===== src/rtl/ultrasonic_sensor.sv =====
// HC-SR04-class ranging controller: periodic trigger pulse, echo width
// measured in 1 us ticks and converted to centimetres by repeated counting.
module ultrasonic_sensor #(
    parameter int CLK_HZ     = 100_000_000,
    parameter int TRIG_US    = 10,
    parameter int US_PER_CM  = 58,
    parameter int TIMEOUT_US = 38000,
    parameter int CYCLE_US   = 60000
) (
    input  logic       clk,
    input  logic       reset,
    input  logic       echo,
    output logic       trigger,
    output logic [8:0] distance
);

    localparam int DIV  = CLK_HZ / 1_000_000;
    localparam int PW   = (DIV > 1) ? $clog2(DIV) : 1;
    localparam int TMAX = (TIMEOUT_US > TRIG_US) ? TIMEOUT_US : TRIG_US;
    localparam int TW   = $clog2(TMAX + 1);
    localparam int CW   = $clog2(CYCLE_US + 1);
    localparam int SW   = (US_PER_CM > 1) ? $clog2(US_PER_CM) : 1;

    typedef enum logic [1:0] {
        S_IDLE,
        S_TRIG,
        S_WAIT_ECHO,
        S_MEASURE
    } state_t;

    state_t        state_q, state_d;
    logic [PW-1:0] pre_q, pre_d;
    logic [CW-1:0] cycle_q, cycle_d;
    logic [TW-1:0] timer_q, timer_d;
    logic [SW-1:0] sub_q, sub_d;
    logic [8:0]    cm_q, cm_d;
    logic [8:0]    dist_q, dist_d;
    logic          trig_q, trig_d;
    logic          start_q, start_d;
    logic [2:0]    sync_q, sync_d;

    logic          tick;
    logic          echo_rise;
    logic          echo_fall;
    logic [CW-1:0] cycle_inc;
    logic          sub_wrap;
    logic [8:0]    cm_inc;
    logic          trig_done;
    logic          timeout;

    assign tick      = (pre_q == PW'(DIV - 1));
    // sync_q[1] is the synchronized echo, sync_q[2] its previous value
    assign echo_rise = sync_q[1] & ~sync_q[2];
    assign echo_fall = ~sync_q[1] & sync_q[2];
    assign cycle_inc = (tick && cycle_q != CW'(CYCLE_US)) ? cycle_q + 1'b1 : cycle_q;
    assign sub_wrap  = tick && (sub_q == SW'(US_PER_CM - 1));
    assign cm_inc    = (sub_wrap && cm_q != 9'd511) ? cm_q + 1'b1 : cm_q;
    assign trig_done = tick && (timer_q == TW'(TRIG_US - 1));
    assign timeout   = tick && (timer_q == TW'(TIMEOUT_US - 1));

    always_comb begin
        state_d = state_q;
        pre_d   = tick ? '0 : pre_q + 1'b1;
        cycle_d = cycle_inc;
        timer_d = tick ? timer_q + 1'b1 : timer_q;
        sub_d   = sub_q;
        cm_d    = cm_q;
        dist_d  = dist_q;
        trig_d  = 1'b0;
        start_d = start_q;
        sync_d  = {sync_q[1:0], echo};

        unique case (state_q)
            S_IDLE: begin
                timer_d = '0;
                if (start_q || cycle_inc == CW'(CYCLE_US)) begin
                    // Realign the prescaler so the pulse is an exact number of ticks
                    state_d = S_TRIG;
                    trig_d  = 1'b1;
                    start_d = 1'b0;
                    cycle_d = '0;
                    pre_d   = '0;
                end
            end
            S_TRIG: begin
                trig_d = 1'b1;
                if (trig_done) begin
                    state_d = S_WAIT_ECHO;
                    trig_d  = 1'b0;
                    timer_d = '0;
                end
            end
            S_WAIT_ECHO: begin
                if (echo_rise) begin
                    state_d = S_MEASURE;
                    sub_d   = '0;
                    cm_d    = '0;
                    timer_d = '0;
                    pre_d   = '0;
                end else if (timeout) begin
                    state_d = S_IDLE;
                    timer_d = '0;
                end
            end
            S_MEASURE: begin
                if (tick) begin
                    sub_d = sub_wrap ? '0 : sub_q + 1'b1;
                    cm_d  = cm_inc;
                end
                // A tick landing on the fall cycle still counts toward the result
                if (echo_fall) begin
                    dist_d  = cm_inc;
                    state_d = S_IDLE;
                    timer_d = '0;
                end else if (timeout) begin
                    dist_d  = 9'd511;
                    state_d = S_IDLE;
                    timer_d = '0;
                end
            end
            default: state_d = S_IDLE;
        endcase
    end

    always_ff @(posedge clk) begin
        if (!reset) begin
            state_q <= S_IDLE;
            pre_q   <= '0;
            cycle_q <= '0;
            timer_q <= '0;
            sub_q   <= '0;
            cm_q    <= '0;
            dist_q  <= '0;
            trig_q  <= 1'b0;
            start_q <= 1'b1;
            sync_q  <= '0;
        end else begin
            state_q <= state_d;
            pre_q   <= pre_d;
            cycle_q <= cycle_d;
            timer_q <= timer_d;
            sub_q   <= sub_d;
            cm_q    <= cm_d;
            dist_q  <= dist_d;
            trig_q  <= trig_d;
            start_q <= start_d;
            sync_q  <= sync_d;
        end
    end

    assign trigger  = trig_q;
    assign distance = dist_q;

endmodule


===== config.mk =====
export PLATFORM = ihp-sg13g2
export DESIGN_NAME = ultrasonic_sensor
export DESIGN_NICKNAME = d
export VERILOG_FILES = /design/src/rtl/ultrasonic_sensor.sv
export SDC_FILE = /design/constraint.sdc
export NUM_CORES = 1
export LEC_CHECK = 0
export ABC_AREA = 1
export ABC_CLOCK_PERIOD_IN_PS = 2300
export BUFFER_PORTS_ARGS = -buffer_cell sg13g2_buf_4
export CAP_MARGIN = 10
export CELL_PAD_IN_SITES_DETAIL_PLACEMENT = 0
export CELL_PAD_IN_SITES_GLOBAL_PLACEMENT = 1
export CORE_ASPECT_RATIO = 0.6
export CORE_MARGIN = 35
export CORE_UTILIZATION = 49
export DETAILED_ROUTE_END_ITERATION = 7
export PLACE_DENSITY_LB_ADDON = 0.1
export SLEW_MARGIN = 20
export SYNTH_ARGS = -nofsm -noshare
export SYNTH_HDL_FRONTEND = slang
export SYNTH_SLANG_ARGS = --single-unit

===== constraint.sdc =====
create_clock -name clk -period 2.3 [get_ports clk]
set_input_delay 0.575 -clock clk [delete_from_list [all_inputs] [get_ports clk]]
set_output_delay 0.575 -clock clk [all_outputs]
set_load 0.01 [all_outputs]

==> out/results.txt, run 1 <==
Leak: 312.2 nW
Nets: 543
Routed WL: 10340 um
IO Pins: 13
Clock buffer depth: 2
Worst-Skew Late Latency: 300 ps
Initial Util: 52.64%
Metal4 routed WL: 92 um
Number of max-cap violations: 0
Critical path's slowest cell: dfrbpq_1
Max stage delay on crit path: 220 ps
Final clock skew: 11.41 ps
Synth Instances: 435
Antenna violations before repair: 0
DR vias/cell: 5.119
Vias in the first global route: 3000
Fmax: 492.7 MHz
Synthesized flop and latch total: 70
Seq/Total Area, Yosys: 52.65%
Synth Cell Area: 6514 um2
Gr usage total: 4.130%
Max H-tree Level: 4
Max-fanout violation count: 1
Setup_tns: 0 ps
FP Rows: 22
Post-DRT Antenna Nets: 0
Post-CTS Hold Buffers: 0
Clock Sink Count: 70
DIE WIDTH: 218.8 um
Worst slew margin: 89.37%
GP Congestion: 0.4709
Remaining DRCs: 0
Largest fanout on the critical path: 6
Final period util: 88.24%
N_diodes: 0
Clock Pin Slew Worst Setup and Hold Paths: 30 ps
Delay-heaviest family, CP: simple AND/OR/NAND/NOR gates
TritonRoute pass-1 iters: 4
Failing checks: fanout limit
Number of tap instances: 0
Max Slew Vio Count: 0
Util after Layout: 64.75%
Starting DRT DRC Count: 146
Dpl hpwl: 8126 um
Post-CTS resize count: 0
Core Area: 12370 um2
First-pass GRT wire length: 16770 um
VDD IR max: 2.660 mV
IO Port Bufs: 12
Required @ worst endpoint: 2470 ps
Status: finished with violations
Number of CTS-inserted buffers: 17
WS Path Type: flop to flop
Largest net degree at the start of global routing: 17
Final Instance Area: 8012 um2
Routed len/inst: 18.87 um
Cell Chain, Critical Path: nor3_1 -> nand3_1 -> nor3_2 -> nand3_1 -> nor2_2 -> nand2_2 -> nor2_1 -> nor2b_1 -> nor2_1 -> nand3_1 -> nand2_1 -> nand2_1 -> nand2_2 -> buf_1 -> nor2_1
CTS tree: built
Fillcell total: 649
Die Height: 159.3 um
Setup ws final: 270.4 ps
WL Metal3: 5460 um
Yosys cell types: 28
Ys Warns: 1
Area growth from synthesis to layout: 23.01%
# setup viols final: 0
Unrepaired setup endpoints after global routing: false
CP Buf/Inv Count: 1
Hold Crit Class: flop to flop
Tightest Pin Transition: 266.6 ps
Dpl cell area: 7209 um2
GR Overflow Total: 0
Mapped Avg Cell Area: 14.97 um2
Crit start category: flop
Fraction of layout cells with a size suffix above 1: 8.394%
Final hold vios: 0
Worst setup EP type: flop
DR vias: 2805
Pre-CTS worst setup slack: 272.0 ps
Die ar.: 34860 um2
Length of routed wiring on Metal2: 4790 um
Pwr dens: 429.5 nW/um2
Setup bufs post-CTS: 0
Critical Path AT: 2200 ps
CTS Root Cell: buf_8
Min Tclk post-route: 2030 ps
==> kinds of logic after synthesis <==
logic type                synth area share, %
AOI/OAI and AO/OA                       6.518
buffers and inverters                   5.905
DFF                                     52.65
and+or+nand+nor                         30.36
other                                  0.1114
xor gates and xnor gates                4.457
==> synth_stat cells (all sizes together) <==
library cell	count	share of area (%)
nor2	75	8.5
dfrbpq	70	53
nand2	64	7.5
inv	57	4.9
nor3	39	6.1
a21oi	29	4.0
nand3	17	2.4
xnor2	17	3.8
o21ai	15	2.1
nor2b	12	1.7
nand2b	8	1.1
buf	7	1.0
nand4	7	1.2
and2	5	0.70
and3	3	0.58
xor2	3	0.67
a21o	2	0.39
nor4	2	0.33
nand3b	1	0.19
or2	1	0.14
tiehi	1	0.11
==> cell type report <==
type / count / area [um2] / area share (%)
Timing Repair Buffer: 24 / 261.3 / 3.261
Clock inverter: 10 / 54.43 / 0.6793
Tie cell: 70 / 508.0 / 6.341
Sequential cell: 70 / 3429 / 42.80
Inverter: 57 / 317.5 / 3.963
Multi-Input combinational cell: 300 / 2693 / 33.61
Clock buffer: 17 / 749.3 / 9.352
==> through the flow <==
stage | hold slack [ps] | std cells | power (W)
floorplan | 241.2 | 504 | 0.001910
finish | 267.0 | 548 | 0.003442
detailed placement | 251.0 | 521 | 0.001974
global route | 274.1 | 548 | 0.003552
CTS | 269.7 | 548 | 0.003463
global placement | 243.2 | 521 | 0.001974
==> layer usage <==
| layer | share of wire [%] | track usage (%) | up-vias |
|---|---|---|---|
| Metal1 | - | - | 1593 |
| Metal2 | 46 | 8.073 | 1190 |
| Metal3 | 53 | 8.372 | 22 |
| Metal4 | 0.89 | 0 | 0 |
| Metal5 | 0 | 0 | - |
==> cell usage in the layout (no fill, tap or decap), types with 5 or more instances in the layout <==
cell,synthesis,layout
nand4_1,7,7
nor3_1,33,33
buf_16,0,16
inv_1,55,65
nor3_2,6,6
nor2b_1,11,11
nor2_1,73,73
buf_1,6,12
a21oi_1,29,29
nand2b_1,8,8
o21ai_1,15,15
dfrbpq_1,70,70
tiehi,1,70
buf_4,0,12
and2_1,5,5
nand2_1,58,58
xnor2_1,17,17
nand3_1,17,17
nand2_2,6,6
==> worst reg2reg max path: cells and delay by family, from the launching register on <==
kind	cells	stage delay, ps
simple gates	14	1510
flops	1	220
buf+inv	1	160
==> power by group <==
| group | switching (W) | internal, W |
|---|---|---|
| sequential | 0.0000208 | 0.00171 |
| combinational | 0.000158 | 0.0000688 |
| clock | 0.000429 | 0.00105 |
| total | 0.000607 | 0.00283 |
==> worst paths after layout <==
path / startpoint / endpoint / slack [ps] / cells past startpoint
setup / recovery: pre_q[3]$_SDFF_PN0_ / cycle_q[14]$_SDFF_PN0_ / 270 / 15
hold / removal: sync_q[0]$_SDFF_PN0_ / sync_q[1]$_SDFF_PN0_ / 270 / 2
setup reg to reg: pre_q[3]$_SDFF_PN0_ / cycle_q[14]$_SDFF_PN0_ / 270 / 15
hold reg to reg: sync_q[0]$_SDFF_PN0_ / sync_q[1]$_SDFF_PN0_ / 270 / 2
==> state kept, by name (all words and copies together), names as in the netlist <==
signal,flops
timer_q,16
cm_q,9
cycle_q,16
pre_q,7
start_q,1
sub_q,6
distance,9
state_q,2
sync_q,3
trigger,1
Note: power is estimated with default switching activity, not from simulation.
==> run 2: changes to the inputs <==
--- a/config.mk
+++ b/config.mk
@@ -16,6 +16,7 @@
 export CORE_UTILIZATION = 49
 export DETAILED_ROUTE_END_ITERATION = 7
 export PLACE_DENSITY_LB_ADDON = 0.1
+export SETUP_SLACK_MARGIN = 0.4
 export SLEW_MARGIN = 20
 export SYNTH_ARGS = -nofsm -noshare
 export SYNTH_HDL_FRONTEND = slang
==> run 2 against run 1 <==
The flow still finishes with violations (fanout limit). Maximum frequency up 6.5%. Combinational power up 33%. Largest cell class unchanged. Design area rose by 5.5%.
==> out/results.txt, run 2 (same netlist as run 1, synthesis figures left out) <==
Max Slew Vio Count: 0 (unchanged)
Vias in the first global route: 3007 (was 3000)
Commonest cells after routing, fill and taps aside: tiehi, dfrbpq_1, nor2_1, inv_1, nand2_1 (was nor2_1, dfrbpq_1, tiehi)
Final Instance Area: 8455 um2 (was 8012 um2)
Critical path's slowest cell: nand4_1 (was dfrbpq_1)
Die ar.: 34860 um2 (unchanged)
IO Pins: 13 (unchanged)
N_diodes: 0 (unchanged)
Worst setup EP type: flop (unchanged)
Antenna violations before repair: 0 (unchanged)
DIE WIDTH: 218.8 um (unchanged)
Cell Chain, Critical Path: inv_4 -> nor3_2 -> nand3_1 -> nor3_2 -> nand4_1 -> nor3_2 -> nand4_1 -> nor3_2 -> buf_1 -> and2_1 -> nor2_1 -> nor2_2 (was nor3_1 -> nand3_1 -> nor3_2 -> nand3_1 -> nor2_2 -> nand2_2 -> nor2_1 -> nor2b_1 -> nor2_1 -> nand3_1 -> nand2_1 -> nand2_1 -> nand2_2 -> buf_1 -> nor2_1)
Fraction of layout cells with a size suffix above 1: 13.31% (was 8.394%)
Initial Util: 52.64% (unchanged)
Area growth from synthesis to layout: 29.80% (was 23.01%)
Number of tap instances: 0 (unchanged)
Routed WL: 11030 um (was 10340 um)
Fmax: 524.7 MHz (was 492.7 MHz)
Final period util: 82.87% (was 88.24%)
Number of max-cap violations: 0 (unchanged)
WS Path Type: flop to flop (unchanged)
DR vias: 2931 (was 2805)
Number of CTS-inserted buffers: 17 (unchanged)
Nets: 581 (was 543)
Crit start category: flop (unchanged)
Dpl cell area: 7209 um2 (unchanged)
Setup_tns: 0 ps (unchanged)
First-pass GRT wire length: 16860 um (was 16770 um)
Status: finished with violations (unchanged)
Die Height: 159.3 um (unchanged)
Min Hold Slack: 267.9 ps (was 267.0 ps)
CTS Root Cell: buf_8 (unchanged)
Most common cell on crit path: nor3_2
Final clock skew: 12.36 ps (was 11.41 ps)
Clock Sink Count: 70 (unchanged)
Dpl hpwl: 8126 um (unchanged)
GP Congestion: 0.4709 (unchanged)
Clock buffer depth: 2 (unchanged)
Max stage delay on crit path: 230 ps (was 220 ps)
Post-CTS Hold Buffers: 0 (unchanged)
CP Buf/Inv Count: 2 (was 1)
Unrepaired setup endpoints after global routing: true (was false)
Post-DRT Antenna Nets: 0 (unchanged)
# setup viols final: 0 (unchanged)
Top Registers: cycle_q x16, timer_q x16 (unchanged)
Starting DRT DRC Count: 136 (was 146)
Leak: 293.5 nW (was 312.2 nW)
Most common cell after layout, fill and taps aside: tiehi (was nor2_1)
Required @ worst endpoint: 2480 ps (was 2470 ps)
Clock Pin Slew Worst Setup and Hold Paths: 30 ps (about the same)
Tightest Pin Transition: 271.3 ps (was 266.6 ps)
Failing checks: fanout limit (unchanged)
Gr usage total: 4.146% (was 4.130%)
Hold Crit Class: flop to flop (unchanged)
Largest net degree at the start of global routing: 17 (unchanged)
VDD IR max: 3.101 mV (was 2.660 mV)
Fillcell total: 612 (was 649)
Pwr dens: 416.1 nW/um2 (was 429.5 nW/um2)
CTS tree: built (unchanged)
IO Port Bufs: 12 (unchanged)
Worst-Skew Late Latency: 300 ps (about the same)
Metal4 routed WL: 166 um (was 92 um)
TritonRoute pass-1 iters: 5 (was 4)
Remaining DRCs: 0 (unchanged)
Min Tclk post-route: 1906 ps (was 2030 ps)
Length of routed wiring on Metal2: 5326 um (was 4790 um)
Critical Path AT: 2080 ps (was 2200 ps)
Max H-tree Level: 4 (unchanged)
GR Overflow Total: 0 (unchanged)
Core Area: 12370 um2 (unchanged)
Delay-heaviest family, CP: simple AND/OR/NAND/NOR gates (unchanged)
Max-fanout violation count: 1 (unchanged)
Largest fanout on the critical path: 4 (was 6)
Final hold vios: 0 (unchanged)
Routed len/inst: 18.83 um (was 18.87 um)
DR vias/cell: 5.002 (was 5.119)
WL Metal3: 5539 um (was 5460 um)
Worst slew margin: 89.18% (was 89.37%)
FP Rows: 22 (unchanged)
-- run 2: cell count changes in the layout (fill, tap and decap cells not counted), sizes merged --
cell,before,now
buf,41,79
-- run 2: report_power, final --
part / switching [W] / total (W) / internal (W)
logic: 0.000179 / 0.000302 / 0.000123
clock network: 0.000427 / 0.00148 / 0.00105
registers: 0.0000221 / 0.00174 / 0.00171
total: 0.000628 / 0.00352 / 0.00289
-- run 2: what timing repair did --
item                                    in CTS  in global routing
endpoints found under the setup margin      24                 35
setup buffers                                3                 35
gates resized for setup                      4                 32
cloned                                       0                  0
pin swaps                                    2                 22
-- run 2: stage by stage --
stage          total power [W]  utilization [%]  cells  worst slack, ps
6_report              0.003518            68.33    586            394.1
5_1_grt               0.003634            68.33    586            252.4
4_1_cts               0.003466            65.04    551            404.1
3_5_place_dp          0.001974            58.26    521            272.0
3_3_place_gp          0.001974            58.26    521            310.6
2_1_floorplan         0.001910                -    504            619.1
-- run 2: path summary, 6_finish.rpt --
| kind | startpoint | endpoint | slack [ps] | depth (start not counted) |
|---|---|---|---|---|
| min | sync_q[0]$_SDFF_PN0_ | sync_q[1]$_SDFF_PN0_ | 270 | 2 |
| min reg2reg | sync_q[0]$_SDFF_PN0_ | sync_q[1]$_SDFF_PN0_ | 270 | 2 |
| max reg2reg | pre_q[6]$_SDFF_PN0_ | timer_q[14]$_SDFF_PN0_ | 390 | 12 |
| max | pre_q[6]$_SDFF_PN0_ | timer_q[14]$_SDFF_PN0_ | 390 | 12 |
-- run 2: layout make-up --
| class | count | area, um2 | share of cell area (%) |
|---|---|---|---|
| Multi-Input combinational cell | 300 | 2791 | 33.00 |
| Inverter | 57 | 323.0 | 3.820 |
| Clock inverter | 10 | 54.43 | 0.6438 |
| Timing Repair Buffer | 62 | 591.5 | 6.996 |
| Tie cell | 70 | 508.0 | 6.009 |
| Clock buffer | 17 | 749.3 | 8.863 |
| Sequential cell | 70 | 3438 | 40.67 |
-- run 2: worst reg2reg max path: stages (launching register included) --
cell,delay [ps]
dfrbpq_2,190
inv_4,40
nor3_2,140
nand3_1,200
nor3_2,170
nand4_1,230
nor3_2,170
nand4_1,180
nor3_2,150
buf_1,100
and2_1,110
nor2_1,50
nor2_2,40
-- run 2: per-layer routing --
| layer | track usage (%) | share of wire (%) | vias up |
|---|---|---|---|
| Metal5 | 0 | 0 | - |
| Metal4 | 0 | 1.5 | 0 |
| Metal3 | 8.362 | 50 | 25 |
| Metal2 | 8.158 | 48 | 1236 |
| Metal1 | - | - | 1670 |
==> run 3: changes to the inputs <==
--- a/config.mk
+++ b/config.mk
@@ -6,14 +6,14 @@
 export NUM_CORES = 1
 export LEC_CHECK = 0
 export ABC_AREA = 1
-export ABC_CLOCK_PERIOD_IN_PS = 2300
+export ABC_CLOCK_PERIOD_IN_PS = 1700
 export BUFFER_PORTS_ARGS = -buffer_cell sg13g2_buf_4
 export CAP_MARGIN = 10
 export CELL_PAD_IN_SITES_DETAIL_PLACEMENT = 0
 export CELL_PAD_IN_SITES_GLOBAL_PLACEMENT = 1
 export CORE_ASPECT_RATIO = 0.6
 export CORE_MARGIN = 35
-export CORE_UTILIZATION = 49
+export CORE_UTILIZATION = 44
 export DETAILED_ROUTE_END_ITERATION = 7
 export PLACE_DENSITY_LB_ADDON = 0.1
 export SETUP_SLACK_MARGIN = 0.4
==> constraint.sdc (replaced) <==
create_clock -name clk -period 1.7 [get_ports clk]
set_input_delay 0.425 -clock clk [delete_from_list [all_inputs] [get_ports clk]]
set_output_delay 0.425 -clock clk [all_outputs]
set_load 0.01 [all_outputs]
==> run 3 against run 2 <==
The flow finishes with violations (fanout limit, setup timing). Critical path depth up 6. Design area increased by 9.8%. Non-clock buffer count grew 63. Largest power group unchanged. Critical endpoint is now cycle_q[9]$_SDFF_PN0_. Maximum frequency is 11% higher. Sequential cell count is the same. Via count grew 11%. Count of clock-buffer cells in the layout unchanged. Combinational power rose by 53%.
==> out/results.txt, run 3 (same netlist as run 1, synthesis figures left out) <==
CP Buf/Inv Count: 8 (was 2)
Clock Pin Slew Worst Setup and Hold Paths: 30 ps (about the same)
Die ar.: 37300 um2 (was 34860 um2)
Max H-tree Level: 4 (unchanged)
Flop-to-flop setup slack: -20 ps (was 390 ps)
Area growth from synthesis to layout: 42.59% (was 29.80%)
Die Height: 164.2 um (was 159.3 um)
Final hold vios: 0 (unchanged)
IO Pins: 13 (unchanged)
Largest fanout on the critical path: 4 (unchanged)
Commonest cells after routing, fill and taps aside: buf_1, tiehi, dfrbpq_1 (was tiehi, dfrbpq_1, nor2_1, inv_1, nand2_1)
Failing checks: fanout limit, setup timing (was fanout limit)
Remaining DRCs: 0 (unchanged)
Number of max-cap violations: 0 (unchanged)
N_diodes: 0 (unchanged)
CTS tree: built (unchanged)
Largest net degree at the start of global routing: 17 (unchanged)
Post-DRT Antenna Nets: 0 (unchanged)
Number of CTS-inserted buffers: 17 (unchanged)
GR Overflow Total: 0 (unchanged)
Routed len/inst: 18.84 um (was 18.83 um)
Worst Hold Depth: 2 (unchanged)
Status: finished with violations (unchanged)
Number of tap instances: 0 (unchanged)
Fmax: 582.9 MHz (was 524.7 MHz)
IO Port Bufs: 12 (unchanged)
DR vias/cell: 4.998 (was 5.002)
Fraction of layout cells with a size suffix above 1: 24.19% (was 13.31%)
Pwr dens: 518.2 nW/um2 (was 416.1 nW/um2)
First-pass GRT wire length: 19190 um (was 16860 um)
Unrepaired setup endpoints after global routing: true (unchanged)
Core Area: 14240 um2 (was 12370 um2)
Length of routed wiring on Metal2: 6290 um (was 5326 um)
Worst slew margin: 90.94% (was 89.18%)
Min Tclk post-route: 1715 ps (was 1906 ps)
Post-CTS Hold Buffers: 0 (unchanged)
Clock buffer depth: 2 (unchanged)
VDD IR max: 17.24 mV (was 3.101 mV)
FP Rows: 24 (was 22)
Max-fanout violation count: 1 (unchanged)
Nets: 644 (was 581)
CTS Root Cell: buf_8 (unchanged)
Pre-CTS worst setup slack: -9.202 ps (was 272.0 ps)
Top Registers: cycle_q x16, timer_q x16 (unchanged)
Clock Sink Count: 70 (unchanged)
DR vias: 3244 (was 2931)
Leak: 362.5 nW (was 293.5 nW)
TritonRoute pass-1 iters: 5 (unchanged)
Final clock skew: 6.468 ps (was 12.36 ps)
Crit start category: flop (unchanged)
Antenna violations before repair: 0 (unchanged)
Required @ worst endpoint: 1880 ps (was 2480 ps)
GP Congestion: 0.4670 (was 0.4709)
Gr usage total: 4.462% (was 4.146%)
Util after Layout: 65.23% (was 68.33%)
Vias in the first global route: 3351 (was 3007)
Routed WL: 12230 um (was 11030 um)
Setup ws final: -15.45 ps (was 394.1 ps)
Tightest Pin Transition: 227.1 ps (was 271.3 ps)
Most common cell on crit path: buf_1 (was nor3_2)
Max Slew Vio Count: 0 (unchanged)
Final period util: 100.9% (was 82.87%)
Worst setup EP type: flop (unchanged)
Hold Crit Class: flop to flop (unchanged)
# setup viols final: 1 (was 0)
Critical path depth: 18 (was 12)
Critical Path AT: 1890 ps (was 2080 ps)
Metal4 routed WL: 144 um (was 166 um)
Post-layout instance count excluding filler cells: 649 (was 586)
Dpl hpwl: 8549 um (was 8126 um)
WL Metal3: 5791 um (was 5539 um)
Min Hold Slack: 258.7 ps (was 267.9 ps)
Max stage delay on crit path: 190 ps (was 230 ps)
Worst-Skew Late Latency: 300 ps (about the same)
Inst Count DP: 548 (was 521)
Delay-heaviest family, CP: simple AND/OR/NAND/NOR gates (unchanged)
Critical path's slowest cell: dfrbpq_2 (was nand4_1)
Most common cell after layout, fill and taps aside: buf_1 (was tiehi)
DIE WIDTH: 227.1 um (was 218.8 um)
Initial Util: 45.74% (was 52.64%)
Cell Chain, Critical Path: inv_4 -> nor3_2 -> nand3_1 -> nor3_2 -> nand3_1 -> nor2_2 -> nand2_2 -> buf_4 -> nor2_2 -> nor2b_1 -> nor2_2 -> buf_1 -> buf_1 -> buf_1 -> buf_1 -> buf_1 -> buf_1 -> nor2b_1 (was inv_4 -> nor3_2 -> nand3_1 -> nor3_2 -> nand4_1 -> nor3_2 -> nand4_1 -> nor3_2 -> buf_1 -> and2_1 -> nor2_1 -> nor2_2)
Worst reg2reg path depth: 18 (was 12)
WS Path Type: flop to flop (unchanged)
Starting DRT DRC Count: 146 (was 136)
[run 3: cell types whose count changed in the layout (fill, tap and decap cells not counted), sizes merged]
cell  previous run  this run
buf             79       142
[run 3: what timing repair did]
action | CTS | global route
endpoints found under the setup margin | 61 | 64
setup buffers | 61 | 13
gates resized for setup | 35 | 42
pin swaps | 24 | 23
[run 3: through the flow]
step / instance area, um2 / TNS, ps / total power [W]
6_report: 9288 / -15.45 / 0.004813
2_1_floorplan: 7167 / 0 / 0.002619
4_1_cts: 8989 / 0 / 0.004828
3_3_place_gp: 7595 / -8.707 / 0.002747
5_1_grt: 9288 / -2517 / 0.004972
3_5_place_dp: 7595 / -28.67 / 0.002749
[run 3: final timing paths]
path,start,to
worst min register to register,sync_q[0]$_SDFF_PN0_,sync_q[1]$_SDFF_PN0_
worst max-delay path,pre_q[6]$_SDFF_PN0_,cycle_q[9]$_SDFF_PN0_
worst min-delay path,sync_q[0]$_SDFF_PN0_,sync_q[1]$_SDFF_PN0_
worst max register to register,pre_q[6]$_SDFF_PN0_,cycle_q[9]$_SDFF_PN0_
[run 3: area by class of cell]
class                           instances  area (um2)
Timing Repair Buffer                  125        1174
Fill cell                             737        4952
Sequential cell                        70        3442
Inverter                               57       341.1
Tie cell                               70       508.0
Multi-Input combinational cell        300        3019
Clock buffer                           17       749.3
Clock inverter                         10       54.43
[run 3: metal layers]
| metal | part of all wire (%) | track usage [%] |
|---|---|---|
| Metal2 | 51 | 9.830 |
| Metal3 | 47 | 8.176 |
| Metal4 | 1.2 | 0 |
| Metal5 | 0 | 0 |
[run 3: tightest hold or removal path, delay by kind of cell, from the launching register on]
family                 cells  cell delay (ps)
DFF                        1              160
and+or+nand+nor            1               40
buffers and inverters      1               30
[run 3: power breakdown]
part | switching, W | internal, W
Clock | 0.000583 | 0.00142
Combinational | 0.000277 | 0.000185
Sequential | 0.0000243 | 0.00232
